==> config.mk <==
export PLATFORM = ihp-sg13g2
export DESIGN_NAME = if_id_stage
export DESIGN_NICKNAME = d
export VERILOG_FILES = /design/src/rtl/if_id_stage.sv
export SDC_FILE = /design/constraint.sdc
export NUM_CORES = 1
export LEC_CHECK = 0
export BUFFER_PORTS_ARGS = -buffer_cell sg13g2_buf_2
export CAP_MARGIN = 20
export CELL_PAD_IN_SITES_DETAIL_PLACEMENT = 1
export CELL_PAD_IN_SITES_GLOBAL_PLACEMENT = 2
export CORE_ASPECT_RATIO = 0.6
export CORE_UTILIZATION = 31
export CTS_CLUSTER_DIAMETER = 200
export DETAILED_ROUTE_END_ITERATION = 8
export PLACE_DENSITY_LB_ADDON = 0.1
export SLEW_MARGIN = 20
export SYNTH_ARGS = -nofsm -noshare
export SYNTH_HDL_FRONTEND = slang
export SYNTH_SLANG_ARGS = --single-unit
==> constraint.sdc <==
create_clock -name clk -period 4.1 [get_ports clk]
set_clock_uncertainty 0.2 [all_clocks]
set_input_delay 0.615 -clock clk [delete_from_list [all_inputs] [get_ports clk]]
set_output_delay 0.615 -clock clk [all_outputs]
set_load 0.005 [all_outputs]
==> src/rtl/if_id_stage.sv <==
// if_id_stage
//   Fetch stage and IF/ID pipeline register for the 5-stage MIPS pipeline.
//   It owns the PC and addresses the asynchronous-read instruction ROM.
//   It latches the fetched word into ID.
//   It stalls on a load-use dependency, flushes on an EX-stage redirect,
//   and freezes permanently (until reset) on a syscall halt.
//   It also keeps the cycle, stall and flush counters shown on the board display.
//
// Ports
//   clk, rst            clock (rising edge) and asynchronous active-high reset
//   dependency          load-use hazard from the hazard detector (current cycle)
//   redirect            taken branch/jump resolved in EX
//   redirect_pc         redirect target; bits [1:0] are ignored
//   halt                syscall halt decoded in EX
//   imem_data           instruction word read at imem_addr
//   pc, imem_addr       current fetch PC and its word address
//   id_ir, id_pc4       instruction in ID and its PC+4
//   id_valid            ID holds a real instruction (0 = bubble)
//   idex_bubble         ID/EX must load a NOP this cycle
//   halted              front end frozen
//   cycle_cnt, stall_cnt, flush_cnt   performance counters (wrapping)
module if_id_stage #(
  parameter logic [31:0] RESET_PC = 32'h0000_0000,
  parameter int unsigned IMEM_AW  = 10,
  parameter int unsigned CNT_W    = 32
) (
  input  logic               clk,
  input  logic               rst,
  input  logic               dependency,
  input  logic               redirect,
  input  logic [31:0]        redirect_pc,
  input  logic               halt,
  input  logic [31:0]        imem_data,
  output logic [31:0]        pc,
  output logic [IMEM_AW-1:0] imem_addr,
  output logic [31:0]        id_ir,
  output logic [31:0]        id_pc4,
  output logic               id_valid,
  output logic               idex_bubble,
  output logic               halted,
  output logic [CNT_W-1:0]   cycle_cnt,
  output logic [CNT_W-1:0]   stall_cnt,
  output logic [CNT_W-1:0]   flush_cnt
);

  typedef enum logic {
    S_RUN    = 1'b0,
    S_HALTED = 1'b1
  } state_e;

  state_e             state_q, state_d;
  logic [31:0]        pc_q, pc_d;
  logic [31:0]        ir_q, ir_d;
  logic [31:0]        pc4_q, pc4_d;
  logic               valid_q, valid_d;
  logic [CNT_W-1:0]   cycle_q, cycle_d;
  logic [CNT_W-1:0]   stall_q, stall_d;
  logic [CNT_W-1:0]   flush_q, flush_d;
  logic [31:0]        pc_plus4;

  // Redirect targets are word aligned; the low two bits carry no information.
  logic unused_redirect_lsbs;
  assign unused_redirect_lsbs = ^redirect_pc[1:0];

  assign pc_plus4 = pc_q + 32'd4;

  always_comb begin
    state_d = state_q;
    pc_d    = pc_q;
    ir_d    = ir_q;
    pc4_d   = pc4_q;
    valid_d = valid_q;
    cycle_d = cycle_q;
    stall_d = stall_q;
    flush_d = flush_q;
    if (state_q == S_RUN) begin
      cycle_d = cycle_q + CNT_W'(1);
      if (halt) begin
        state_d = S_HALTED;
      end else if (redirect) begin
        // Squash the wrong-path instruction in ID; a coincident load-use
        // stall is moot because that instruction is discarded anyway.
        pc_d    = {redirect_pc[31:2], 2'b00};
        ir_d    = '0;
        pc4_d   = '0;
        valid_d = 1'b0;
        flush_d = flush_q + CNT_W'(1);
      end else if (dependency) begin
        stall_d = stall_q + CNT_W'(1);
      end else begin
        pc_d    = pc_plus4;
        ir_d    = imem_data;
        pc4_d   = pc_plus4;
        valid_d = 1'b1;
      end
    end
  end

  always_ff @(posedge clk or posedge rst) begin
    if (rst) begin
      state_q <= S_RUN;
      pc_q    <= RESET_PC;
      ir_q    <= '0;
      pc4_q   <= '0;
      valid_q <= 1'b0;
      cycle_q <= '0;
      stall_q <= '0;
      flush_q <= '0;
    end else begin
      state_q <= state_d;
      pc_q    <= pc_d;
      ir_q    <= ir_d;
      pc4_q   <= pc4_d;
      valid_q <= valid_d;
      cycle_q <= cycle_d;
      stall_q <= stall_d;
      flush_q <= flush_d;
    end
  end

  assign halted      = (state_q == S_HALTED);
  // Downstream is draining once halted, so no bubble is requested then.
  assign idex_bubble = !halted && (dependency || redirect);
  assign pc          = pc_q;
  assign imem_addr   = pc_q[IMEM_AW+1:2];
  assign id_ir       = ir_q;
  assign id_pc4      = pc4_q;
  assign id_valid    = valid_q;
  assign cycle_cnt   = cycle_q;
  assign stall_cnt   = stall_q;
  assign flush_cnt   = flush_q;

endmodule
==> results.py <==
metrics = {
    "critical_path": {
        "r2r_start": "halted",
        "crit_path_max_fanout": 8,
        "critical-path-max-stage-delay_ns": 0.42,
        "reg2reg_depth": 6,
        "slowest_cell_on_the_critical_path": "sg13g2_nor2_1",
        "cp.arrival_ns": 2.32,
        "timing_worst_setup_path_type": "in -> reg",
        "worst-endpoint-required_ns": 4.06,
        "crit_path_start_kind": "input pin",
        "worstSetupEndpointType": "register",
        "path_cells": "buf_2, nor2_2, nand2_1, nor2_1, buf_1, buf_1, a221oi_1",
        "r2r_setup_slack_ns": 1.86,
        "crit-reg2reg-capture": "pc[20]",
        "timing.critical_path.mode_cell": "sg13g2_buf_1",
    },
    "synthesis": {
        "mappedNetlistArea_um2": 16200,
        "syn_inst": 885,
        "yosys.area.top_type": "sg13g2_dfrbpq_1",
        "seq_area_frac_synth": 0.577,
        "proportion_of_netlist_area_held_by_the_largest_area_contributor": 0.577,
        "yosys-top-cells-area": "sg13g2_dfrbpq_1 58%, sg13g2_xnor2_1 8.3%, sg13g2_a22oi_1 4.4%",
        "syn-mean-instance-area_um2": 18.3,
        "synth-seq-cells": 191,
        "ys_types": 34,
        "synthesis.yosys.warnings": 1,
    },
    "detailed_routing": {
        "number_of_search_and_repair_iterations_in_the_first_detailed_routing_pass": 4,
        "detail_route.wirelength_um": 42800,
        "uppermost_layer_routed": "Metal4",
        "metal4WireLength_um": 212,
        "wire_per_inst_um": 35.3,
        "metal3RoutedLength_um": 20700,
        "via_count": 7256,
        "detail-route-antenna-nets": 0,
        "route.layer.metal2.wl_um": 21900,
        "post_drt_via_cell_ratio": 5.98,
        "initialDrtViolationCount": 232,
        "drc_errors": 0,
    },
    "die": {
        "core.rowCount": 46,
        "die-height_um": 212,
        "placeableCoreArea_um2": 51200,
        "io_pins": 274,
        "die-area_um2": 70000,
        "well_tap_count": 0,
        "die_w_um": 330,
        "floorplan.initialDensity": 0.316,
    },
    "clocking": {
        "tritoncts": "built",
        "cts.path.max_buffers": 3,
        "htree_num_levels": 5,
        "tritoncts.num_buffers": 49,
        "clock_latency_ns": 0.30,
        "post_cts_resize_count": 0,
        "worst_setup_hold_path_clk_slew_ns": 0.02,
        "cts_hold_repair.buffers": 0,
        "cts_setup_buffers": 0,
        "cts_root_buffer": "sg13g2_buf_16",
        "clock_sink_count": 191,
    },
    "sta": {
        "drv_fanout": 1,
        "grt_setup_unrepaired": "no",
        "finalSetupViolations": 0,
        "period_share": 0.576,
        "fin_tns_setup_ns": 0,
        "fin_crit_ns": 2.36,
        "finalMaxSlewViolations": 0,
        "worst_hold_slack_ns": 0.0773,
        "fmaxAchievable_ghz": 0.423,
        "timing_hold_violations_final": 0,
        "slew-limit-headroom": 0.802,
        "worstMarginPinSlew_ns": 0.498,
    },
    "layout": {
        "areaGrowthSynthToFinish_pct": 28.9,
        "design.final.nets": 1284,
        "most_common_cell_after_layout_fill_and_taps_aside": "sg13g2_buf_2",
        "finalCoreUtilization": 0.408,
        "layout-drive-gt1-share": 0.270,
        "insertedDiodeCount": 0,
        "commonest_cells_after_routing_fill_and_taps_aside": "269 x sg13g2_buf_2, 191 x sg13g2_dfrbpq_1, 93 x sg13g2_xnor2_1",
    },
    "hold_path": {
        "worstHoldStart": "stall_cnt[31]",
        "worst_hold_path.endpoint": "stall_cnt[31]",
        "hold_path_depth": 1,
        "min-delay-path-class": "reg -> reg",
    },
    "global_routing": {
        "antenna_violations_before_repair": 0,
        "number_of_global_route_vias_before_repair": 8136,
        "globalRoute.totalOverflow": 0,
        "grt_start_max_net_pins": 17,
        "grt_usage": 0.0798,
        "grt_first_pass_wirelength_um": 63200,
    },
    "place": {
        "port-buffer-count": 269,
        "gp_routability_congestion": 0.528,
        "detailed_place_hpwl_um": 34000,
    },
    "flow_run": {
        "cap_violations": 0,
    },
    "run_status": {
        "failed_checks": "fanout limit",
        "outcome": "complete, but fails checks",
    },
    "power_and_ir_drop": {
        "report.power.total_mw": 5.18,
        "irDropWorstVdd_mv": 3.05,
        "power_density_nw_per_um2": 248,
        "leakagePower_nw": 1940,
    },
}
## per-layer routing
metal,up-vias,GRT usage
Metal2,3450,0.180
Metal5,-,0
Metal3,20,0.142
Metal4,0,0
Metal1,3786,-
## synth_stat cells
| cell | instances |
|---|---|
| sg13g2_a21o_1 | 4 |
| sg13g2_a21oi_1 | 13 |
| sg13g2_a221oi_1 | 9 |
| sg13g2_a22oi_1 | 65 |
| sg13g2_and2_1 | 12 |
| sg13g2_and3_1 | 12 |
| sg13g2_and4_1 | 15 |
| sg13g2_buf_1 | 57 |
| sg13g2_buf_2 | 11 |
| sg13g2_buf_4 | 1 |
| sg13g2_buf_8 | 2 |
| sg13g2_dfrbpq_1 | 191 |
| sg13g2_inv_1 | 77 |
| sg13g2_inv_8 | 1 |
| sg13g2_mux2_1 | 2 |
| sg13g2_nand2_1 | 81 |
| sg13g2_nand2b_1 | 7 |
| sg13g2_nand2b_2 | 1 |
| sg13g2_nand3_1 | 36 |
| sg13g2_nand3b_1 | 1 |
| sg13g2_nand4_1 | 29 |
| sg13g2_nor2_1 | 51 |
| sg13g2_nor2_2 | 1 |
| sg13g2_nor2b_1 | 4 |
| sg13g2_nor3_1 | 23 |
| sg13g2_nor3_2 | 3 |
| sg13g2_nor4_1 | 5 |
| sg13g2_nor4_2 | 3 |
| sg13g2_o21ai_1 | 38 |
| sg13g2_or2_1 | 4 |
| sg13g2_or4_1 | 1 |
| sg13g2_tielo | 1 |
| sg13g2_xnor2_1 | 93 |
| sg13g2_xor2_1 | 31 |
## report_power, final
| part | internal [mW] | switching [mW] |
|---|---|---|
| Sequential | 2.56 | 0.0246 |
| Clock | 1.73 | 0.686 |
| Combinational | 0.0782 | 0.0977 |
## stage by stage
step                      instances  instance area (um^2)  worst slack [ns]
after detailed placement       1164                 18700              1.35
final                          1214                 20900              1.74
after global routing           1214                 20900              1.52
after global placement         1164                 18700              1.36
after CTS                      1214                 20900              1.68
after floorplan                 886                 16200              1.43
## state kept, by name, indices dropped and copies added (netlist names)
register	flops
cycle_cnt	32
flush_cnt	32
halted	1
id_ir	32
id_pc4	31
id_valid	1
pc	30
stall_cnt	32
## final cells by class
cell class | count | area [um^2]
Tie cell | 2 | 14.5
Clock buffer | 49 | 2220
Inverter | 78 | 439
Fill cell | 3450 | 30400
Sequential cell | 191 | 9360
Multi-Input combinational cell | 544 | 5830
Clock inverter | 1 | 5.44
Timing Repair Buffer | 349 | 3020
## how the worst max path moves through the flow
stage / slack, ns / start / cells after the start / endpoint
3_3_place_gp: 1.36 / halt / 7 / pc[21]
6_report: 1.74 / halt / 7 / pc[20]
4_1_cts: 1.68 / halt / 8 / id_pc4[9]
5_1_grt: 1.52 / halt / 8 / id_pc4[15]
2_1_floorplan: 1.43 / rst / 1 / cycle_cnt[0]
3_5_place_dp: 1.35 / halt / 8 / id_pc4[9]
## cells by family (layout without fill, tap and decap cells)
family,after synthesis,after routing,share of synthesized area
buffers and inverters,149,477,0.0625
AO/OA/AOI/OAI,129,129,0.0833
other,1,2,0.000448
multiplexers,2,2,0.00224
flip-flops,191,191,0.577
XOR/XNOR,124,124,0.111
AND/OR/NAND/NOR,289,289,0.163
## worst max-delay path, delay by kind of cell
| kind | cells | cell delay, ns |
|---|---|---|
| simple gates | 3 | 0.95 |
| buf+inv | 3 | 0.62 |
| compound gates | 1 | 0.12 |
No activity file was read; power rests on OpenSTA's default activity.
